$ cat config.mk
export PLATFORM = asap7
export DESIGN_NAME = rv32_instr_encoder
export DESIGN_NICKNAME = d
export VERILOG_FILES = /design/src/rtl/rv32_instr_encoder.sv
export SDC_FILE = /design/constraint.sdc
export NUM_CORES = 1
export LEC_CHECK = 0
export BUFFER_PORTS_ARGS = -buffer_cell BUFx2_ASAP7_75t_R
export CORE_MARGIN = 1.5
export CORE_UTILIZATION = 50
export CORNER = TC
export CTS_CLUSTER_DIAMETER = 15
export DETAILED_ROUTE_END_ITERATION = 10
export PLACE_DENSITY = 0.82
export SYNTH_ARGS = -nofsm -noshare
export SYNTH_HDL_FRONTEND = slang
export SYNTH_SLANG_ARGS = --single-unit
$ cat constraint.sdc
# times in ps, capacitances in fF
create_clock -name clk -period 303 [get_ports clk]
set_clock_uncertainty 15 [all_clocks]
set_input_delay 30.3 -clock clk [delete_from_list [all_inputs] [get_ports clk]]
set_output_delay 30.3 -clock clk [all_outputs]
set_load 2 [all_outputs]
$ cat src/rtl/rv32_instr_encoder.sv
// RV32I instruction encoder/loader: packs field bundles into instruction words and writes them to imem.
// Optional build macro RV32_ENC_IMM_RANGE_CHECK_EN rejects immediates that do not fit their format.
//
// state | meaning
// IDLE  | waiting for a field bundle; in_ready = !full
// WRITE | imem_we high, addr/data held until imem_ready
module rv32_instr_encoder #(
  parameter int ADDR_W    = 10,
  parameter int DEPTH     = 1024,
  parameter int BASE_ADDR = 0
) (
  input  logic              clk,
  input  logic              rst_n,
  input  logic              clr,
  input  logic              in_valid,
  output logic              in_ready,
  input  logic [6:0]        opcode,
  input  logic [4:0]        rd,
  input  logic [4:0]        rs1,
  input  logic [4:0]        rs2,
  input  logic [2:0]        funct3,
  input  logic [6:0]        funct7,
  input  logic [31:0]       imm,
  output logic              imem_we,
  output logic [ADDR_W-1:0] imem_addr,
  output logic [31:0]       imem_wdata,
  input  logic              imem_ready,
  output logic              err,
  output logic              full,
  output logic [ADDR_W:0]   count
);

  localparam logic [6:0] OP_R    = 7'b0110011;
  localparam logic [6:0] OP_IA   = 7'b0010011;
  localparam logic [6:0] OP_LW   = 7'b0000011;
  localparam logic [6:0] OP_JALR = 7'b1100111;
  localparam logic [6:0] OP_S    = 7'b0100011;
  localparam logic [6:0] OP_B    = 7'b1100011;
  localparam logic [6:0] OP_J    = 7'b1101111;

  localparam logic [ADDR_W-1:0] BASE_C  = ADDR_W'(BASE_ADDR);
  localparam logic [ADDR_W:0]   DEPTH_C = (ADDR_W+1)'(DEPTH);

  typedef enum logic {IDLE, WRITE} state_t;

  state_t      state, state_nxt;
  logic [31:0] enc_word;
  logic        enc_ok;
  logic        hs;

  // Upper immediate bits never reach any encoding.
  logic unused_imm;
  assign unused_imm = ^imm[31:21];

`ifdef RV32_ENC_IMM_RANGE_CHECK_EN
  logic signed [31:0] simm;
  logic               fits_i, fits_b, fits_j;
  assign simm   = $signed(imm);
  assign fits_i = (simm >= -32'sd2048) && (simm <= 32'sd2047);
  assign fits_b = !imm[0] && (simm >= -32'sd4096) && (simm <= 32'sd4094);
  assign fits_j = !imm[0] && (simm >= -32'sd1048576) && (simm <= 32'sd1048574);
`endif

  always_comb begin
    enc_word = 32'h0;
    enc_ok   = 1'b1;
    case (opcode)
      OP_R: enc_word = {funct7, rs2, rs1, funct3, rd, opcode};
      OP_IA, OP_LW, OP_JALR: begin
        enc_word = {imm[11:0], rs1, funct3, rd, opcode};
`ifdef RV32_ENC_IMM_RANGE_CHECK_EN
        enc_ok = fits_i;
`endif
      end
      OP_S: begin
        enc_word = {imm[11:5], rs2, rs1, funct3, imm[4:0], opcode};
`ifdef RV32_ENC_IMM_RANGE_CHECK_EN
        enc_ok = fits_i;
`endif
      end
      OP_B: begin
        enc_word = {imm[12], imm[10:5], rs2, rs1, funct3, imm[4:1], imm[11], opcode};
`ifdef RV32_ENC_IMM_RANGE_CHECK_EN
        enc_ok = fits_b;
`endif
      end
      OP_J: begin
        enc_word = {imm[20], imm[10:1], imm[11], imm[19:12], rd, opcode};
`ifdef RV32_ENC_IMM_RANGE_CHECK_EN
        enc_ok = fits_j;
`endif
      end
      default: enc_ok = 1'b0;
    endcase
  end

  assign full = (count == DEPTH_C);
  assign hs   = in_valid && in_ready;

  always_ff @(posedge clk) begin
    if (!rst_n) state <= IDLE;
    else        state <= state_nxt;
  end

  always_comb begin
    state_nxt = state;
    case (state)
      IDLE:  if (!clr && hs && enc_ok) state_nxt = WRITE;
      WRITE: if (clr || imem_ready)    state_nxt = IDLE;
      default: state_nxt = IDLE;
    endcase
  end

  always_comb begin
    in_ready = 1'b0;
    imem_we  = 1'b0;
    case (state)
      IDLE:  in_ready = rst_n && !full;
      WRITE: imem_we  = 1'b1;
      default: ;
    endcase
  end

  // clr wins over a simultaneous handshake or write completion.
  always_ff @(posedge clk) begin
    if (!rst_n) begin
      imem_addr  <= BASE_C;
      imem_wdata <= 32'h0;
      count      <= '0;
      err        <= 1'b0;
    end else begin
      err <= 1'b0;
      if (clr) begin
        imem_addr <= BASE_C;
        count     <= '0;
      end else begin
        case (state)
          IDLE: if (hs) begin
            if (enc_ok) imem_wdata <= enc_word;
            else        err        <= 1'b1;
          end
          WRITE: if (imem_ready) begin
            imem_addr <= imem_addr + 1'b1;
            count     <= count + 1'b1;
          end
          default: ;
        endcase
      end
    end
  end

endmodule

Word-level counts from Yosys, hierarchy flattened. Cells that the tools add are included.

Flip-flop bits (word level): 55. Bits of input ports: 69. Output and inout port bits: 57. Word-level logic and storage cells: 40.

$add $sub $neg: 2. Eq/ne operators: 8. Multiplexer cells: 8. Bitwise gates (word level): 4. Reductions and logical operators: 13.

Operators with widths (number): $pmux 32 s5 (1); $eq 7x7->1 const B (3); $eq 7x6->1 const B (2); $add 11x1->11 const B (1); $eq 11x11->1 const B (1); $add 10x1->10 const B (1); $eq 7x2->1 const B (1); $eq 7x5->1 const B (1); $reduce_or 7->1 (1); $mux 1 (6); $logic_and 1x1->1 (4); $not 1->1 (4); $reduce_and 4->1 (1); $reduce_or 4->1 (1); $reduce_or 3->1 (1); $logic_not 1->1 (2); $pmux 1 s2 (1); $reduce_and 2->1 (1); $reduce_or 2->1 (1); $logic_or 1x1->1 (1).

Logic depth before layout (Yosys ltp). Gate-level depths: netlist (run 1).

Depth in word-level cells: 9. Mapped depth: 7. Gate-level depth less buffers: 5.

Least setup slack after synthesis (run 1). Ideal clock, no wire load.

Path type: register -> register. Start: reg count[2]. End: reg imem_wdata[23]. Setup time: 20.1 ps. Arrival time: 254.6 ps. Data required time: 267.9 ps. Path slack: 13.3 ps. Cell stages (with the launch flop): 7. Buffers on the path: 1. Period minus slack after synthesis: 289.7 ps. Cells stage by stage: DFFHQNx1 > AND3x1 > AND5x2 > NOR2x2 > NAND2x1 > BUFx3 > OA211x2.

Cells in the longest elaborated chain, start to end: 6.

RTL lines: start: declaration (line 30) `output logic [ADDR_W:0] count`; start signal: assignment (line 144) `count <= count + 1'b1;`; $eq 11x11->1 (line 97) `assign full = (count == DEPTH_C);`; via full (line 29) `output logic full,`; $logic_not 1->1 (line 118) `IDLE: in_ready = rst_n && !full;`; $logic_and 1x1->1 (line 118); $mux 1 (line 117) `case (state)`; $logic_and 1x1->1 (line 98) `assign hs = in_valid && in_ready;`; $reduce_and 4->1 (no line); end signal: assignment (line 139) `if (enc_ok) imem_wdata <= enc_word;`; end: declaration (line 26) `output logic [31:0] imem_wdata,`.

The timed path passes the listed nets, and every way through them passes these cells. A chain may end at the register's enable or synchronous reset.

Worst setup path in the final report (run 1).
Start: reg count[2]. End: out in_ready.

Cells in the longest elaborated chain, start to end: 4.

RTL lines: $eq 11x11->1 (line 97); $logic_not 1->1 (line 118); $logic_and 1x1->1 (line 118); $mux 1 (line 117); end: declaration (line 16) `output logic in_ready,`.

Every way passes these cells.

==> summary.md, run 1 <==
| Metric | Value |
|---|---|
| Die Y | `12.0 µm` |
| Measured slew at the worst slew-check pin | `roughly 140 ps` |
| Worst EP arrival | `257 ps` |
| Pre-Repair DR Iteration Count | `4` |
| CTS Sinks | `54` |
| Ys async rst share | `0%` |
| Row count | `32` |
| Most frequent cells in the layout | `BUFx2 (166), INVx1 (58), DFFHQNx1 (54), AO21x1 (33), OA211x2 (31)` |
| Die ar. | `143 µm²` |
| Global-route wire length before repair | `1.61 mm` |
| Hpwl dp | `771 µm` |
| Final setup vio count | `0` |
| Port buffer count | `114` |
| Largest net degree at the start of global routing | `33` |
| TNS Setup | `0 ps` |
| Inserted Clock Buffers | `5` |
| Worst EP required | `approximately 260 ps` |
| Area growth from synthesis to layout | `38.7%` |
| Post-Synthesis Cells | `~320` |
| Switch share | `23.7%` |
| P per Cell Area | `6810 nW/µm²` |
| CP endpoint kind | `primary output` |
| Max frequency | `between 3000 and 4000 MHz` |
| Ys flop type | `DFFHQNx1` |
| Ratio of cells with drive above 1 in the final layout | `53.0%` |
| RSZ-0062 raised after global routing | `true` |
| Antenna diodes | `0` |
| Syn_nets | `approximately 390` |
| Register bit total from synthesis | `54` |
| Pins Over Slew Limit | `0` |
| Mapped Avg Cell Area | `about 0.13 µm²` |
| Type of origin of the critical path | `flip-flop` |
| Detailed Route WL | `around 1.1 mm` |
| Worst VDD drop | `0.00322 V` |
| Core Footprint | `77.0 µm²` |
| Die width | `12.0 µm` |
| Global-route usage over all layers | `~9%` |
| Pint | `0.289 mW` |
| YS warnings | `1` |
| Clock root buffer | `BUFx2` |
| Commonest non-fill, non-tap cell in the layout | `BUFx2` |
| RePlAce Congestion | `between 0.5 and 0.6` |
| Min-Delay Path Class | `input port to flip-flop` |
| Drt first-iter violations | `between 80 and 90` |
| Final period util | `approximately 100%` |
| Initial cell density of the core | `approximately 52%` |
| Via-to-Cell Ratio | `roughly 6.7` |
| Clk buf depth | `2` |
| Num ports | `approximately 130` |
| CTS tree | `done` |
| Relative slew margins | `a little under three fifths` |
| DRC | `0` |
| Switching pwr | `roughly 0.09 mW` |
| CTS clk-pin slew, worst paths | `roughly 50 ps` |
| CP Class | `flip-flop to primary output` |
| Leak pwr | `~60 nW` |
| Grt ovf | `0` |
| Crit-path max FO | `4` |
| Vias | `roughly 3,700` |
| R2R setup slack | `9 ps` |
| Clock network fraction of total power | `32.3%` |
| Clk Latency, worst-skew pair | `around 59 ps` |
| Post-synth cell types | `33` |
| Vias in the first global route | `around 3,400` |
| Final worst setup slack | `about 0.93 ps` |
| Combinational fraction of design power | `approximately 12%` |
| Outcome | `finished clean` |
| Max-Cap Viols | `0` |
| Post-detailed-route wirelength per cell | `roughly 1.9 µm` |
| # H-tree levels | `2` |
| Dpl ws | `around 3.8 ps` |
| Final hold viol count | `0` |
| Remaining antenna violation count after routing | `0` |
| Register share of total power | `a little under three fifths` |
| Mapped Area | `roughly 40 µm²` |
| Fin nets | `roughly 560` |
| Post-synthesis sequential area ratio | `between 30 and 40%` |
| Tmin final | `about 300 ps` |
registers in the layout (all words and copies together) (netlist names):
name,cells
err,1
count,11
imem_addr,10
state,1
imem_wdata,31
critical path, cell delays in order, from the launching register on:
cell and delay, ps:
DFFHQNx1 68, AND3x1 31, AND5x2 50, INVx2 9, AND3x1 18, BUFx3 20
final cells by class:
| cell class | instances | area, µm² |
|---|---|---|
| Sequential cell | 54 | 15.7 |
| Clock inverter | 1 | 0.0729 |
| Multi-Input combinational cell | 186 | 20.1 |
| Tap cell | 64 | 1.87 |
| Clock buffer | 7 | 0.875 |
| Inverter | 61 | 2.71 |
| Fill cell | 404 | 21.3 |
| Timing Repair Buffer | 187 | 14.3 |
cells in the mapped netlist, types with 2 or more instances:
cell type  number  area share [%]
OA211x2        31             9.0
BUFx4f          2            0.58
OR2x2           5             1.1
NAND2x1         7             1.5
AND2x2         13             2.8
AND5x2          2             1.5
BUFx2           8             1.5
XNOR2x2         7             2.8
INVx1          59             6.4
AO22x1         10             3.3
INVx2           2            0.29
AO21x1         33             7.2
AND3x1         19             4.1
OA21x2          2            0.51
AO32x1         13             3.8
OAI21x1         4             1.2
NOR2x1          3            0.65
DFFHQNx1       54              39
AND4x1          6             1.5
OR4x1           9             2.3
BUFx3           7             1.5
AOI21x1         3            0.87
OR3x1          10             2.2
metrics by stage:
stage	utilization, %	instance area, µm²	hold slack (ps)	cells	power (mW)
final	72.3	55.7	2.80	560	0.379
after floorplan	-	40.1	27.7	319	0.239
after global routing	72.3	55.7	0.149	560	0.387
after global placement	66.1	50.9	38.8	501	0.256
after CTS	70.8	54.5	0.685	545	0.376
after detailed placement	66.1	50.9	39.0	501	0.257
layer usage:
layer,vias to the layer above,routed length [µm],share of wire (%),track usage (%)
M1,1470,-,-,-
M2,1902,349,33,18.3
M3,299,494,47,17.2
M4,62,159,15,5.09
M5,0,57,5.4,2.18
M6,0,0,0,0
M7,-,0,0,0
worst paths after layout:
path	start	end	cells past startpoint
min reg2reg	imem_wdata[1]	imem_wdata[1]	1
max reg2reg	count[2]	count[8]	6
min	funct7[3]	imem_wdata[28]	3
max	count[2]	in_ready	5
power groups by stage:
stage | Sequential, mW | Combinational, mW | Clock (mW)
global route | 0.211 | 0.0481 | 0.128
floorplan | 0.221 | 0.0186 | 0
finish | 0.211 | 0.0462 | 0.123
global placement | 0.221 | 0.0357 | 0
detailed placement | 0.221 | 0.0361 | 0
CTS | 0.211 | 0.0424 | 0.123
kinds of logic (layout without fill, tap and decap cells):
logic type / count (synthesis) / after routing / synth area share [%]
AND/OR/NAND/NOR: 79 / 79 / 19.7
flip-flops: 54 / 54 / 39.2
buffers and inverters: 79 / 256 / 10.6
XOR/XNOR: 8 / 8 / 3.23
AO/OA/AOI/OAI: 99 / 99 / 27.2
timing repair:
item,CTS,global route
gates cloned,0,0
hold buffers,33,14
endpoints found under the setup margin,17,22
setup buffers,3,1
resized for setup,1,2
pin swaps,2,3
endpoints found under the hold margin,26,14
No activity file was read; power rests on OpenSTA's default activity.
==> inputs of run 2 (changes only) <==
--- a/config.mk
+++ b/config.mk
@@ -7,11 +7,11 @@
 export LEC_CHECK = 0
 export BUFFER_PORTS_ARGS = -buffer_cell BUFx2_ASAP7_75t_R
 export CORE_MARGIN = 1.5
-export CORE_UTILIZATION = 50
+export CORE_UTILIZATION = 54
 export CORNER = TC
 export CTS_CLUSTER_DIAMETER = 15
 export DETAILED_ROUTE_END_ITERATION = 10
-export PLACE_DENSITY = 0.82
+export PLACE_DENSITY = 0.87
 export SYNTH_ARGS = -nofsm -noshare
 export SYNTH_HDL_FRONTEND = slang
 export SYNTH_SLANG_ARGS = --single-unit
==> constraint.sdc (replaced) <==
# times in ps, capacitances in fF
create_clock -name clk -period 356 [get_ports clk]
set_clock_uncertainty 15 [all_clocks]
set_input_delay 35.6 -clock clk [delete_from_list [all_inputs] [get_ports clk]]
set_output_delay 35.6 -clock clk [all_outputs]
set_load 2 [all_outputs]
==> summary.md, run 2 (synthesis gave the netlist of run 1 again) <==
| Metric | Value |
|---|---|
| Post-CTS Setup Bufs | `0` |
| Vias in the first global route | `between 3,000 and 4,000` |
| Leak pwr | `around 53 nW` |
| CTS clk-pin slew, worst paths | `around 47 ps` |
| Dpl ws | `approximately 27 ps` |
| Initial cell density of the core | `approximately 56%` |
| Largest registers | `imem_wdata (31), count (11), imem_addr (10)` |
| Clock root buffer | `BUFx2` |
| Max frequency | `a little over 3000 MHz` |
| Max stage delay cell, worst path | `DFFHQNx1` |
| Largest Register | `imem_wdata` |
| Die Y | `around 12 µm` |
| Number of flip-flops in the largest register | `31` |
| CTS tree | `done` |
| Core Footprint | `71.9 µm²` |
| Area growth from synthesis to layout | `27.1%` |
| Min-Delay Path Class | `input port to flip-flop` |
| Fin nets | `510` |
| Pre-Repair DR Iteration Count | `4` |
| Drt first-iter violations | `about 150` |
| RSZ-0062 raised after global routing | `false` |
| Ratio of cells with drive above 1 in the final layout | `between 40% and 50%` |
| Die ar. | `135 µm²` |
| Die width | `~12 µm` |
| Hpwl dp | `about 740 µm` |
| CP endpoint kind | `primary output` |
| CTS Sinks | `between 50 and 60` |
| Measured slew at the worst slew-check pin | `roughly 140 ps` |
| Final hold viol count | `0` |
| Most frequent cells in the layout | `BUFx2 (131), INVx1 (59), DFFHQNx1 (54), AO21x1 (33), OA211x2 (31)` |
| Commonest non-fill, non-tap cell in the layout | `BUFx2` |
| Final setup vio count | `0` |
| # H-tree levels | `2` |
| Hold slack final | `~3.6 ps` |
| Global-route usage over all layers | `between 8 and 9%` |
| CP Class | `flip-flop to primary output` |
| Detailed Route WL | `937 µm` |
| Clk Latency, worst-skew pair | `roughly 58 ps` |
| Remaining antenna violation count after routing | `0` |
| Placed Instance Area | `a little under 50 µm²` |
| RePlAce Congestion | `between 0.5 and 0.6` |
| Row count | `31` |
| Final Instance Area | `between 50 and 60 µm²` |
| Worst EP arrival | `approximately 280 ps` |
| Post-detailed-route wirelength per cell | `1.86 µm` |
| Num ports | `approximately 130` |
| Worst VDD drop | `~0.0019 V` |
| Crit-path cells | `AND3x1, AND5x2, INVx1, AND3x1, BUFx2` |
| Final period util | `91.6%` |
| Inserted Clock Buffers | `5` |
| Tmin final | `about 330 ps` |
| TNS Setup | `0 ps` |
| Vias | `between 3,000 and 4,000` |
| Type of origin of the critical path | `flip-flop` |
| Tot Pwr | `around 0.3 mW` |
| Cell Count, Final, Fillers Out | `about 500` |
| Most used cell, CP | `AND3x1` |
| Port buffer count | `around 110` |
| Via-to-Cell Ratio | `6.74` |
| Relative slew margins | `a little under 60%` |
| DRC | `0` |
| Antenna diodes | `0` |
| Outcome | `finished clean` |
| Max-Cap Viols | `0` |
| Placed Cells | `around 490` |
| Slowest stage delay, CP | `81 ps` |
| Clk buf depth | `2` |
| Grt ovf | `0` |
| Pins Over Slew Limit | `0` |
| CTS resizes | `0` |
| Global-route wire length before repair | `roughly 1.5 mm` |
| P per Cell Area | `around 5900 nW/µm²` |
| Largest net degree at the start of global routing | `32` |
| Crit-path max FO | `6` |
| Final worst setup slack | `around 30 ps` |
| Final core occ | `about 70%` |
| Worst EP required | `roughly 310 ps` |
==> run 2: cell types whose count changed in the layout (fill, tap and decap cells not counted) <==
cell	delta
BUFx24	-1
BUFx3	-15
BUFx2	-35
INVx1	+1
INVx3	-1
BUFx10	+1
INVx2	-1
BUFx6f	-3
==> run 2: metal layers <==
| layer | track usage, % | wire length [µm] | vias to the layer above |
|---|---|---|---|
| M6 | 0 | 0 | 0 |
| M1 | - | - | 1362 |
| M2 | 17.3 | 336 | 1732 |
| M7 | 0 | 0 | - |
| M5 | 2.64 | 49 | 0 |
| M4 | 5.20 | 131 | 56 |
| M3 | 15.4 | 419 | 249 |
==> run 2: critical path, delay by kind of cell, from the launching register on <==
family / cells / cell delay [ps]
and+or+nand+nor: 3 / 102
DFF: 1 / 81
buffers and inverters: 2 / 33
==> run 2: what timing repair did <==
item                                   in CTS  in global routing
endpoints found under the hold margin       6                  5
hold buffers                                6                  5
setup endpoints to repair                   0                  0
==> run 2: path summary, 6_finish.rpt <==
check / startpoint / to / slack [ps] / depth (start not counted)
min reg2reg: imem_wdata[1] / imem_wdata[1] / 42 / 1
max: count[3] / in_ready / 30 / 5
max reg2reg: count[3] / imem_wdata[8] / 42 / 6
min: in_valid / err / 4 / 4
==> run 2: power breakdown <==
group,internal (mW),switching [mW],total [mW]
logic,0.0160,0.0160,0.0321
clock network,0.0340,0.0537,0.0877
registers,0.179,0.000296,0.179
total,0.229,0.0700,0.299
==> run 2: cell type report <==
cell class                 instances  area, µm²
tap                               62       1.81
clock buffer                       8      0.758
fill                             415       20.9
multi-input combinational        186       20.1
sequential                        54       15.7
timing repair buffer             133       9.87
inverter                          61       2.70
